--- src/rtl/prog_mem.sv ---
// Synchronous-read program memory with a registered fetch port and a
// byte-serial run-time loader; fetch is only served while the loader is idle.
module prog_mem #(
  parameter  int DATA_WIDTH     = 24,
  parameter  int ADDR_BITS      = 4,
  localparam int BYTES_PER_WORD = (DATA_WIDTH + 7) / 8
) (
  input  logic                  clk,
  input  logic                  rst,

  // Fetch port
  input  logic                  rd_en,
  input  logic [ADDR_BITS-1:0]  rd_addr,
  output logic                  rd_ready,
  output logic                  rd_valid,
  output logic [DATA_WIDTH-1:0] rd_data,

  // Byte-serial loader
  input  logic                  load_start,
  input  logic [ADDR_BITS-1:0]  load_base,
  input  logic [ADDR_BITS:0]    load_len,
  input  logic                  load_valid,
  input  logic [7:0]            load_byte,
  output logic                  load_busy,
  output logic                  load_done
);

  localparam int DEPTH = 2 ** ADDR_BITS;
  localparam int CNT_W = (BYTES_PER_WORD > 1) ? $clog2(BYTES_PER_WORD) : 1;

  localparam logic [CNT_W-1:0]     LAST_BYTE = CNT_W'(BYTES_PER_WORD - 1);
  localparam logic [CNT_W-1:0]     CNT_ONE   = CNT_W'(1);
  localparam logic [ADDR_BITS-1:0] PTR_ONE   = ADDR_BITS'(1);
  localparam logic [ADDR_BITS:0]   REM_ONE   = (ADDR_BITS + 1)'(1);

  typedef enum logic {
    IDLE = 1'b0,
    LOAD = 1'b1
  } state_t;

  state_t state;
  state_t state_nxt;

  logic [ADDR_BITS-1:0]  ptr;
  logic [ADDR_BITS:0]    remaining;
  logic [CNT_W-1:0]      byte_cnt;
  logic [DATA_WIDTH-1:0] asm_q;
  logic [DATA_WIDTH-1:0] asm_nxt;

  logic accept_rd;
  logic start_load;
  logic start_empty;
  logic byte_fire;
  logic word_done;
  logic last_word;

  // Power-up contents are NOP; the array itself is never touched by reset.
  logic [DATA_WIDTH-1:0] mem [DEPTH] = '{default: '0};

  // ---------------------------------------------------------------------------
  // Event decode
  // ---------------------------------------------------------------------------
  // NOTE: every always_comb output gets a default assignment first so that no
  // path through the block can leave it unassigned and infer a latch.
  always_comb begin
    accept_rd   = 1'b0;
    start_load  = 1'b0;
    start_empty = 1'b0;
    byte_fire   = 1'b0;
    if (state == IDLE) begin
      accept_rd   = rd_en;
      start_load  = load_start && (load_len != '0);
      start_empty = load_start && (load_len == '0);
    end else begin
      byte_fire = load_valid;
    end
  end

  // Shifting the new byte in at the bottom and truncating to DATA_WIDTH drops
  // both stale bits of the previous word and the excess top bits of byte 0.
  assign asm_nxt   = DATA_WIDTH'({asm_q, load_byte});
  assign word_done = byte_fire && (byte_cnt == LAST_BYTE);
  assign last_word = word_done && (remaining == REM_ONE);

  // ---------------------------------------------------------------------------
  // FSM: state register
  // ---------------------------------------------------------------------------
  // NOTE: sequential state is assigned with non-blocking (<=) so every register
  // samples pre-edge values regardless of process evaluation order.
  always_ff @(posedge clk) begin
    if (rst) state <= IDLE;
    else     state <= state_nxt;
  end

  // FSM: next-state logic
  always_comb begin
    state_nxt = state;
    unique case (state)
      IDLE: if (start_load) state_nxt = LOAD;
      LOAD: if (last_word)  state_nxt = IDLE;
      default:              state_nxt = IDLE;
    endcase
  end

  // FSM: outputs
  always_comb begin
    rd_ready  = 1'b0;
    load_busy = 1'b0;
    unique case (state)
      IDLE:    rd_ready  = 1'b1;
      LOAD:    load_busy = 1'b1;
      default: rd_ready  = 1'b0;
    endcase
  end

  // ---------------------------------------------------------------------------
  // Fetch port and completion pulse
  // ---------------------------------------------------------------------------
  always_ff @(posedge clk) begin
    if (rst) begin
      rd_valid  <= 1'b0;
      rd_data   <= '0;
      load_done <= 1'b0;
    end else begin
      rd_valid  <= accept_rd;
      load_done <= start_empty || last_word;
      if (accept_rd) rd_data <= mem[rd_addr];
    end
  end

  // ---------------------------------------------------------------------------
  // Loader pointers and word assembly
  // ---------------------------------------------------------------------------
  always_ff @(posedge clk) begin
    if (rst) begin
      ptr       <= '0;
      remaining <= '0;
      byte_cnt  <= '0;
      asm_q     <= '0;
    end else if (start_load) begin
      ptr       <= load_base;
      remaining <= load_len;
      byte_cnt  <= '0;
    end else if (byte_fire) begin
      asm_q <= asm_nxt;
      if (word_done) begin
        byte_cnt  <= '0;
        ptr       <= ptr + PTR_ONE;
        remaining <= remaining - REM_ONE;
      end else begin
        byte_cnt <= byte_cnt + CNT_ONE;
      end
    end
  end

  // ---------------------------------------------------------------------------
  // Storage
  // ---------------------------------------------------------------------------
  // NOTE: the memory array has no reset branch so it maps onto RAM; gating the
  // write with !rst keeps a reset coincident with the final byte from landing.
  always_ff @(posedge clk) begin
    if (word_done && !rst) mem[ptr] <= asm_nxt;
  end

endmodule
--- config.mk ---
export PLATFORM = ihp-sg13g2
export DESIGN_NAME = prog_mem
export DESIGN_NICKNAME = d
export VERILOG_FILES = /design/src/rtl/prog_mem.sv
export SDC_FILE = /design/constraint.sdc
export NUM_CORES = 1
export LEC_CHECK = 0
export ABC_AREA = 1
export ABC_CLOCK_PERIOD_IN_PS = 1550
export BUFFER_PORTS_ARGS = -buffer_cell sg13g2_buf_4
export CORE_MARGIN = 30
export CORE_UTILIZATION = 55
export DETAILED_ROUTE_END_ITERATION = 7
export PLACE_DENSITY = 0.74
export SYNTH_ARGS = -nofsm -noshare
export SYNTH_HDL_FRONTEND = slang
export SYNTH_SLANG_ARGS = --single-unit
--- constraint.sdc ---
create_clock -name clk -period 1.55 [get_ports clk]
set_clock_uncertainty 0.05 [all_clocks]
set_input_delay 0.155 -clock clk [delete_from_list [all_inputs] [get_ports clk]]
set_output_delay 0.155 -clock clk [all_outputs]
set_load 0.02 [all_outputs]
Word-level counts from Yosys, hierarchy flattened

Memory sizes are Yosys's and may differ from the RTL's. A register that Yosys moved wholly into a read port is not among the register bits.
Index checks and enable logic that the tools add are counted.

Reduce and logical (&&, ||, !) cells: 14
Multiplexer cells: 18
$add $sub $neg: 3
Equal/unequal tests: 2
Bitwise operators: 2

Operator list:

| cell                  | count |
|---|---|
| $mux W5               | 3 |
| $mux W4               | 3 |
| $mux W1               | 10 |
| $eq A5 B1 Y1 const B  | 1 |
| $logic_and A1 B1 Y1   | 5 |
| $logic_not A5 Y1      | 1 |
| $reduce_bool A5 Y1    | 1 |
| $sub A5 B1 Y5 const B | 1 |
| $add A4 B1 Y4 const B | 1 |
| $reduce_and A2 Y1     | 2 |
| $reduce_bool A2 Y1    | 2 |
| $add A2 B1 Y2 const B | 1 |
| $eq A2 B2 Y1 const B  | 1 |
| $mux W2               | 1 |
| $not A1 Y1            | 2 |
| $pmux W1 S2           | 1 |
| $reduce_or A2 Y1      | 1 |
| $logic_not A1 Y1      | 1 |
| $logic_or A1 B1 Y1    | 1 |

Flip-flop bits (word level): 30
Bits in writable memories: 384
Word-level logic and storage cells: 47
Memories: 1
Input port bits: 26

Memories:

| name | depth | width | read ports | clocked after Yosys merged registers in | write ports | line | source |
|---|---|---|---|---|---|---|---|
| mem  | 16    | 24    | 1          | 1                                       | 1           | 58   | `logic [DATA_WIDTH-1:0] mem [DEPTH] = '{default: '0};` |

Longest topological paths before layout

Gate-level depths: netlist of the first run.

Word-level depth: 5
Gate-level depth with buffers: 13
Depth with buffers taken out: 9

Worst setup path before layout of the first run

Ideal clock, no wire load.

Path kind: register -> register
From: register state
To: memory mem[7][3]
Library setup time: 0.128 ns
Required time: 1.372 ns
Path buffers: 7
Stages on the path, launching flop included: 14
Arrival time: 1.229 ns
Clock period less this slack: 1.407 ns
Slack: 0.143 ns
Cells stage by stage: dfrbpq_1 nand2_2 buf_8 nor3_2 buf_8 inv_8 nor2_2 buf_8 buf_16 nand3_1 buf_4 buf_8 buf_16 o21ai_1

Cells in the longest elaborated chain, start to end: 5

Ends and longest elaborated chain:

| element                       | line | source |
|---|---|---|
| start: declaration            | 41   | `state_t state;` |
| start signal: assignment      | 92   | `else state <= state_nxt;` |
| $mux W1                       | 70   | `if (state == IDLE) begin` |
| $logic_and A1 B1 Y1           | 82   | `assign word_done = byte_fire && (byte_cnt == LAST_BYTE);` |
| $logic_and A1 B1 Y1           | 162  | `if (word_done && !rst) mem[ptr] <= asm_nxt;` |
| $mux W1                       | 162  |  |
| $mux W1 (not written as such) | 162  |  |
| end: declaration              | 58   |  |

Every way passes these cells.

Worst setup path after layout of the first run

From: register state
To: memory mem[1][5]

The elaborated chain is that of the path after synthesis.

==> results.json, run 1 <==
{
  "die_area_um2": 108000,
  "grt_pass1_vias": 18300,
  "clk_path_buf_depth": 3,
  "intPower_mw": 21.5,
  "synthDistinctLibCells": 25,
  "drive_gt1_share_pct": 8.11,
  "rows": 70,
  "cts_tree": "done",
  "cts.sinks": 438,
  "synthCells": 2554,
  "rsz0062_at_grt": "true",
  "min_from": "rst",
  "dp_hpwl_um": 61900,
  "use_metal2_pct": 24.5,
  "vias_per_cell": 5.69,
  "layout.cells.non_filler": 3280,
  "fp.dieW_um": 329,
  "pwr_density_cell_nw_per_um2": 544,
  "metal3_usage_pct": 15.5,
  "cp_max_fo": 8,
  "start_util_pct": 55.9,
  "r2r_start": "state",
  "dp_cells": 3181,
  "yosysWarnings": 1,
  "avgSynthCellArea_um2": 15.5,
  "synth-seq-area-share_pct": 54.1,
  "final_hold_viol_count": 0,
  "grt_util_metal4_pct": 0.200,
  "cp.required_ns": 1.71,
  "final_common_cell": "nand2_1",
  "combPwrFrac_pct": 5.1,
  "setup_viol": 0,
  "slew_headroom_pct": 88.9,
  "grt-busiest-layer": "Metal2",
  "wirelength_um": 82700,
  "status": "complete, no violations",
  "drv_fanout": 0,
  "irDropWorstVdd_mv": 14.8,
  "leakage_nw": 1750,
  "core_um2": 71000,
  "start_kind": "flop",
  "grt_pass1_wl_um": 126000,
  "synthTopCellsByArea": "dfrbpq_1, nand2_1, o21ai_1",
  "period_minus_slack_ns": 1.50,
  "ant_nets": 0,
  "io_pins": 54,
  "clock.fmax_mhz": 666,
  "syn_to_final_growth_pct": 18.8,
  "clk-insertion-delay-late_ns": 0.35,
  "clockPowerShare_pct": 34.5,
  "synth_top_area_share_pct": 54.1,
  "portBuffers": 53,
  "die_y_um": 329,
  "place_congestion": 0.493,
  "grtUsageTotal_pct": 9.82,
  "final_cell_mix": "nand2_1, o21ai_1, tiehi",
  "wire_per_inst_um": 25.2,
  "crit_arrival_ns": 1.66,
  "slowest_delay_ns": 0.21,
  "fin_nets": 3306,
  "drtIter0Drc": 1130,
  "grt_max_degree": 9,
  "clk_pin_slew_ns": 0.03,
  "firstDrtPassIters": 5,
  "tns_ns": 0,
  "cts_made_buffers": 64,
  "nFillCells": 3516,
  "sw_frac_of_total_pct": 16.1,
  "power.share.sequential_pct": 60.4,
  "worstMarginPinSlew_ns": 0.279,
  "tapCellCount": 0,
  "n_antenna_cell": 0,
  "crit_slowest_cell": "dfrbpq_2",
  "yosys.area.top_type": "dfrbpq_1",
  "critPathKind": "reg -> reg",
  "h-tree-depth": 3,
  "maxCapViolCount": 0,
  "path_cells": "nand2_2 > nor3_2 > inv_8 > nor2_2 > buf_4 > nand3_1 > buf_1 > buf_8 > buf_2 > o21ai_1",
  "ctsRootBufferMaster": "buf_8",
  "finalCritPeriodShare_pct": 96.8,
  "finalMaxSlewViolations": 0,
  "grt_overflow": 0,
  "hold_path_class": "in -> reg",
  "antenna_found_initial": 0,
  "worst_setup_path_end_kind": "flop",
  "power.switching_mw": 4.14,
  "critPathLaunch": "state",
  "remaining_drc_errors": 0,
  "via_count": 18700,
  "netlist_area_um2": 39700,
  "synth-seq-cells": 438
}
## kinds of logic after synthesis
family | after synthesis | synth area share, %
other | 1 | 0.0183
DFF | 438 | 54.1
xor gates and xnor gates | 3 | 0.110
AOI/OAI and AO/OA | 519 | 11.9
buffers and inverters | 349 | 9.47
and+or+nand+nor | 1244 | 24.5
## registers in the layout, indices dropped and copies added, names as in the netlist
signal	cells
asm_q	16
byte_cnt	2
load_done	1
mem	384
ptr	4
rd_data	24
rd_valid	1
remaining	5
state	1
## layout make-up
type / count / area [µm²] / share of cell area (%)
Clock buffer: 65 / 2750 / 5.84
Inverter: 127 / 708 / 1.50
Sequential cell: 438 / 21500 / 45.5
Clock inverter: 1 / 7.26 / 0.0154
Timing Repair Buffer: 445 / 4570 / 9.69
Tie cell: 438 / 3180 / 6.74
Multi-Input combinational cell: 1766 / 14500 / 30.7
## layer usage
| layer | part of all wire [%] | wire length (µm) |
|---|---|---|
| Metal2 | 52 | 43200 |
| Metal4 | 4.5 | 3700 |
| Metal3 | 43 | 35800 |
| Metal5 | 0.0048 | 4 |
## metrics by stage
step	setup WS [ns]	hold slack, ns	utilization, %	cell area [µm²]	total power, mW
final	0.0490	0.0504	66.4	47100	25.7
after global routing	-0.0459	0.00531	66.4	47100	26.2
after detailed placement	0.0199	0.229	61.6	43800	16.9
after global placement	0.0304	0.224	61.6	43800	16.8
after floorplan	0.143	0.203	-	42900	16.4
after CTS	0.00218	0.00336	66.0	46900	25.6
## critical path, delay by kind of cell, from the launching register on
kind	cells	cell delay (ns)
AOI/OAI and AO/OA	1	0.11
and+or+nand+nor	4	0.46
buffers and inverters	5	0.53
DFF	1	0.21
## path summary, 6_finish.rpt
check	to	slack (ns)	cells past startpoint
max	mem[1][5]	0.05	10
min	byte_cnt[0]	0.05	4
max reg2reg	mem[1][5]	0.05	10
min reg2reg	mem[14][18]	0.23	2
## Yosys cell counts
master and number:
a21oi_1 70, a22oi_1 2, buf_1 80, buf_16 14, buf_2 58, buf_4 38, buf_8 32, dfrbpq_1 438
inv_1 124, inv_2 2, inv_8 1, nand2_1 844, nand2_2 1, nand2b_1 54, nand3_1 238, nand3b_1 15
nor2_1 63, nor2_2 1, nor2b_1 24, nor3_1 3, nor3_2 1, o21ai_1 447, tiehi 1, xnor2_1 2
xor2_1 1
## repair_timing
item,in CTS,in global routing
hold endpoints to repair,20,0
setup buffers,0,13
setup endpoints to repair,0,283
gates resized for setup,0,44
hold buffers,20,0
## power by group through the flow
stage	clock network [mW]	logic (mW)	registers [mW]
5_1_grt	9.28	1.45	15.5
4_1_cts	8.87	1.28	15.5
6_report	8.86	1.31	15.5
2_1_floorplan	0	0.727	15.6
3_3_place_gp	0	1.23	15.6
3_5_place_dp	0	1.24	15.6
Power figures use the tool's default switching activity.
==> inputs of run 2 (changes only) <==
--- a/config.mk
+++ b/config.mk
@@ -8,10 +8,13 @@
 export ABC_AREA = 1
 export ABC_CLOCK_PERIOD_IN_PS = 1550
 export BUFFER_PORTS_ARGS = -buffer_cell sg13g2_buf_4
+export CELL_PAD_IN_SITES_DETAIL_PLACEMENT = 2
+export CELL_PAD_IN_SITES_GLOBAL_PLACEMENT = 2
 export CORE_MARGIN = 30
-export CORE_UTILIZATION = 55
+export CORE_UTILIZATION = 42
 export DETAILED_ROUTE_END_ITERATION = 7
-export PLACE_DENSITY = 0.74
+export HOLD_SLACK_MARGIN = 0.03
+export PLACE_DENSITY_LB_ADDON = 0.1
 export SYNTH_ARGS = -nofsm -noshare
 export SYNTH_HDL_FRONTEND = slang
 export SYNTH_SLANG_ARGS = --single-unit
==> run 2 against run 1 <==
  * Non-clock buffer count is 22 higher
  * Worst hold slack better by 0.023 ns
  * Clock power is 7.3% higher
  * First-iteration DRC count is 40% lower
  * Critical path depth is 2 higher
  * Largest power group unchanged
  * Highest routed layer is now Metal4
==> results.json, run 2 (synthesis results as in run 1) <==
{
  "worstMarginPinSlew_ns": 0.312,
  "hold_path_depth": 3,
  "final_common_cell": "nand2_1",
  "maxCapViolCount": 0,
  "final_hold_viol_count": 0,
  "top_register": "mem",
  "rows": 81,
  "start_kind": "flop",
  "die_area_um2": 135000,
  "grtUsageTotal_pct": 9.56,
  "finalMaxSlewViolations": 0,
  "largest_reg_flops": 384,
  "fin_nets": 3328,
  "clk_path_buf_depth": 3,
  "dp_slack_ns": -0.0827,
  "pwr_density_cell_nw_per_um2": 550,
  "cts_tree": "done",
  "hold_path_class": "in -> reg",
  "via_count": 18600,
  "status": "complete, no violations",
  "irDropWorstVdd_mv": 27.9,
  "h-tree-depth": 3,
  "clock.fmax_mhz": 668,
  "cp.required_ns": 1.65,
  "antenna_found_initial": 0,
  "place_congestion": 0.512,
  "firstDrtPassIters": 4,
  "worst_setup_path_end_kind": "flop",
  "syn_to_final_growth_pct": 21.2,
  "remaining_drc_errors": 0,
  "clk-insertion-delay-late_ns": 0.29,
  "fin_util_pct": 51.2,
  "clk_pin_slew_ns": 0.03,
  "finalCritPeriodShare_pct": 96.6,
  "grt_max_degree": 9,
  "drv_fanout": 0,
  "ant_nets": 0,
  "grt_overflow": 0,
  "portBuffers": 53,
  "reg2reg_depth": 12,
  "period_minus_slack_ns": 1.50,
  "cts_made_buffers": 64,
  "final_cell_mix": "nand2_1, o21ai_1, tiehi",
  "vias_per_cell": 5.64,
  "setup_viol": 0,
  "grt_pass1_wl_um": 153000,
  "tapCellCount": 0,
  "largestRegisters": "mem x384, rd_data x24, asm_q x16",
  "cts.sinks": 438,
  "timing.hold.ws_ns": 0.0732,
  "drive_gt1_share_pct": 9.87,
  "wirelength_um": 102000,
  "critPathKind": "reg -> reg",
  "fin_ws_ns": 0.0531,
  "tns_ns": 0,
  "grt_pass1_vias": 20400,
  "n_antenna_cell": 0,
  "fp.dieW_um": 367,
  "core_um2": 93900,
  "wire_per_inst_um": 30.8,
  "io_pins": 54,
  "start_util_pct": 42.3,
  "die_y_um": 367,
  "crit_arrival_ns": 1.60,
  "ctsRootBufferMaster": "buf_16",
  "cp_max_fo": 8,
  "slew_headroom_pct": 87.6,
  "drtIter0Drc": 675,
  "dp_hpwl_um": 77700,
  "total_power_mw": 26.5,
  "leakage_nw": 3050,
  "rsz0062_at_grt": "true"
}
-- run 2: metal layers --
metal	routed length, µm	part of all wire (%)	vias to the layer above	GRT usage [%]
Metal1	-	-	9665	-
Metal2	55800	55	8765	23.7
Metal3	44400	44	181	15.3
Metal4	1400	1.4	0	0.0677
Metal5	0	0	-	0
-- run 2: what timing repair did --
| action | in CTS | in global routing |
|---|---|---|
| pin swaps | 1 | 4 |
| resized for setup | 7 | 39 |
| hold buffers | 15 | 0 |
| endpoints found under the setup margin | 90 | 241 |
| setup buffers | 7 | 11 |
| endpoints found under the hold margin | 15 | 0 |
-- run 2: path summary, 6_finish.rpt --
check               startpoint     endpoint  slack, ns
hold / removal    load_byte[5]     asm_q[5]       0.07
setup / recovery   byte_cnt[1]   mem[5][12]       0.05
setup reg to reg   byte_cnt[1]   mem[5][12]       0.05
hold reg to reg    mem[10][19]  mem[10][19]       0.24
-- run 2: worst max-delay path: stages, from the launching register on --
cell	delay [ns]
dfrbpq_2	0.19
inv_2	0.04
nor3_2	0.12
buf_8	0.11
inv_8	0.02
nor2_2	0.12
buf_8	0.12
buf_2	0.08
nand3_1	0.09
buf_4	0.12
buf_8	0.09
buf_8	0.09
o21ai_1	0.11
-- run 2: area by class of cell --
| class | instances | area (µm²) |
|---|---|---|
| multi-input cells | 1766 | 14500 |
| fillers | 5996 | 45800 |
| repair buffers | 467 | 5340 |
| clock inverters | 1 | 7.26 |
| flip-flops and latches | 438 | 21500 |
| inverters | 127 | 709 |
| tie cells | 438 | 3180 |
| clock buffers | 65 | 2950 |
-- run 2: where the power goes --
part,internal [mW],switching (mW)
combinational,0.497,0.981
sequential,15.4,0.0427
clock,6.10,3.41
total,22.0,4.44
-- run 2: through the flow --
stage	std cells	area, µm²
global placement	3203	44500
CTS	3291	47800
detailed placement	3203	44500
finish	3302	48100
global route	3302	48100
floorplan	2991	42900
==> inputs of run 3 (changes only) <==
==> constraint.sdc (replaced) <==
create_clock -name clk -period 1.55 [get_ports clk]
set_clock_uncertainty 0.05 [all_clocks]
set_input_delay 0.155 -clock clk [delete_from_list [all_inputs] [get_ports clk]]
set_output_delay 0.155 -clock clk [all_outputs]
set_load 0.1 [all_outputs]
==> run 3 against run 2 <==
  * Critical path type unchanged
  * Sequential share of layout area down 2.2 points
  * Design area grew 5.2%
  * Count of clock-buffer cells in the layout stayed put
  * Critical path depth is 2 lower
  * The flow now finishes with violations (negative setup slack)
  * Flip-flop and latch count unchanged
  * Power is 0.90% higher
  * Combinational power increased by 10%
==> results.json, run 3 (synthesis results as in run 1) <==
{
  "drv_fanout": 0,
  "die_y_um": 367,
  "worstMarginPinSlew_ns": 0.358,
  "hold_path_depth": 3,
  "firstDrtPassIters": 4,
  "rows": 81,
  "hold_path_class": "in -> reg",
  "largestRegisters": "mem x384, rd_data x24, asm_q x16",
  "dp_cells": 3195,
  "cts_tree": "done",
  "ant_nets": 0,
  "top_register": "mem",
  "io_pins": 54,
  "fin_nets": 3369,
  "finalMaxSlewViolations": 0,
  "design_area_um2": 50600,
  "fin_ws_ns": -0.0817,
  "worst_setup_path_end_kind": "flop",
  "ctsRootBufferMaster": "buf_16",
  "die_area_um2": 135000,
  "cts.sinks": 438,
  "cp.required_ns": 1.67,
  "slew_headroom_pct": 85.7,
  "start_kind": "flop",
  "portBuffers": 53,
  "place_congestion": 0.517,
  "dp_hpwl_um": 79500,
  "final_hold_viol_count": 0,
  "clock.fmax_mhz": 613,
  "cts_made_buffers": 64,
  "reg2reg_depth": 10,
  "tns_ns": -1.70,
  "setup_viol": 61,
  "grt_pass1_vias": 20400,
  "min_from": "load_base[1]",
  "violations": "negative setup slack",
  "vias_per_cell": 5.89,
  "clk-insertion-delay-late_ns": 0.30,
  "dp_slack_ns": -0.126,
  "cp_max_fo": 8,
  "final_common_cell": "nand2_1",
  "pwr_density_cell_nw_per_um2": 528,
  "rsz0062_at_grt": "true",
  "clk_pin_slew_ns": 0.03,
  "period_minus_slack_ns": 1.63,
  "r2r_end": "mem[12][13]",
  "largest_reg_flops": 384,
  "crit_arrival_ns": 1.75,
  "fp.dieW_um": 367,
  "grt_max_degree": 9,
  "remaining_drc_errors": 0,
  "h-tree-depth": 3,
  "grt_pass1_wl_um": 157000,
  "final_cell_mix": "nand2_1, o21ai_1, tiehi",
  "n_antenna_cell": 0,
  "maxCapViolCount": 0,
  "drtIter0Drc": 1005,
  "r2r_start": "state",
  "grt_overflow": 0,
  "drive_gt1_share_pct": 11.2,
  "finalCritPeriodShare_pct": 105,
  "clk_path_buf_depth": 3,
  "grtUsageTotal_pct": 9.84,
  "place_area_um2": 44200,
  "layout.cells.non_filler": 3343,
  "syn_to_final_growth_pct": 27.6,
  "worstHoldEndpoint": "ptr[1]",
  "fin_util_pct": 53.9,
  "wirelength_um": 114000,
  "core_um2": 93900,
  "via_count": 19700,
  "tapCellCount": 0,
  "start_util_pct": 42.3,
  "critPathKind": "reg -> reg",
  "leakage_nw": 2970,
  "reg2reg_slack_ns": -0.08,
  "irDropWorstVdd_mv": 48.0,
  "antenna_found_initial": 0,
  "wire_per_inst_um": 34.0,
  "status": "finished with violations"
}
run 3: per-layer routing:
layer | vias to the layer above | share of wire (%) | routed length [µm] | track usage (%)
Metal3 | 366 | 42 | 47100 | 15.4
Metal5 | - | 0.0053 | 6 | 0
Metal1 | 9790 | - | - | -
Metal2 | 9548 | 56 | 63500 | 24.9
Metal4 | 2 | 2.6 | 2950 | 0.0800
run 3: area by class of cell:
type / instances / area (µm²)
Fill cell: 5772 / 43300
Timing Repair Buffer: 508 / 7750
Clock buffer: 65 / 2950
Inverter: 127 / 709
Clock inverter: 1 / 7.26
Tie cell: 438 / 3180
Multi-Input combinational cell: 1766 / 14600
Sequential cell: 438 / 21500
run 3: critical path, cell delays in order, from the launching register on:
cell	delay [ns]
dfrbpq_2	0.20
nand2_2	0.06
nor3_2	0.20
inv_8	0.06
nor2_2	0.16
buf_1	0.12
nand3_1	0.16
buf_2	0.21
buf_4	0.14
nand2_1	0.06
o21ai_1	0.06
run 3: worst max-delay path by stage:
stage	endpoint	startpoint	cells after the start
global route	mem[12][13]	state	10
global placement	rd_data[6]	rd_addr[2]	13
CTS	mem[1][1]	byte_cnt[1]	10
floorplan	mem[7][3]	state	13
finish	mem[12][13]	state	10
detailed placement	rd_data[6]	rd_addr[2]	13
run 3: power by group:
| part | switching [mW] | total, mW | internal, mW |
|---|---|---|---|
| Clock | 3.47 | 9.57 | 6.10 |
| Sequential | 0.0681 | 15.5 | 15.4 |
| Combinational | 1.15 | 1.63 | 0.475 |
| Total | 4.70 | 26.7 | 22.0 |
run 3: what timing repair did:
action                                  in CTS  in global routing
gates resized for setup                     15                294
setup buffers                                6                 61
pin swaps                                    0                 11
hold buffers                                19                  0
endpoints found under the setup margin     108                301
endpoints found under the hold margin       18                  0
run 3: per-stage QoR:
stage | hold WS, ns | total power [mW]
5_1_grt | 0.0668 | 27.3
2_1_floorplan | 0.203 | 16.5
3_3_place_gp | 0.225 | 17.1
3_5_place_dp | 0.229 | 17.2
6_report | 0.0911 | 26.7
4_1_cts | 0.0377 | 26.6
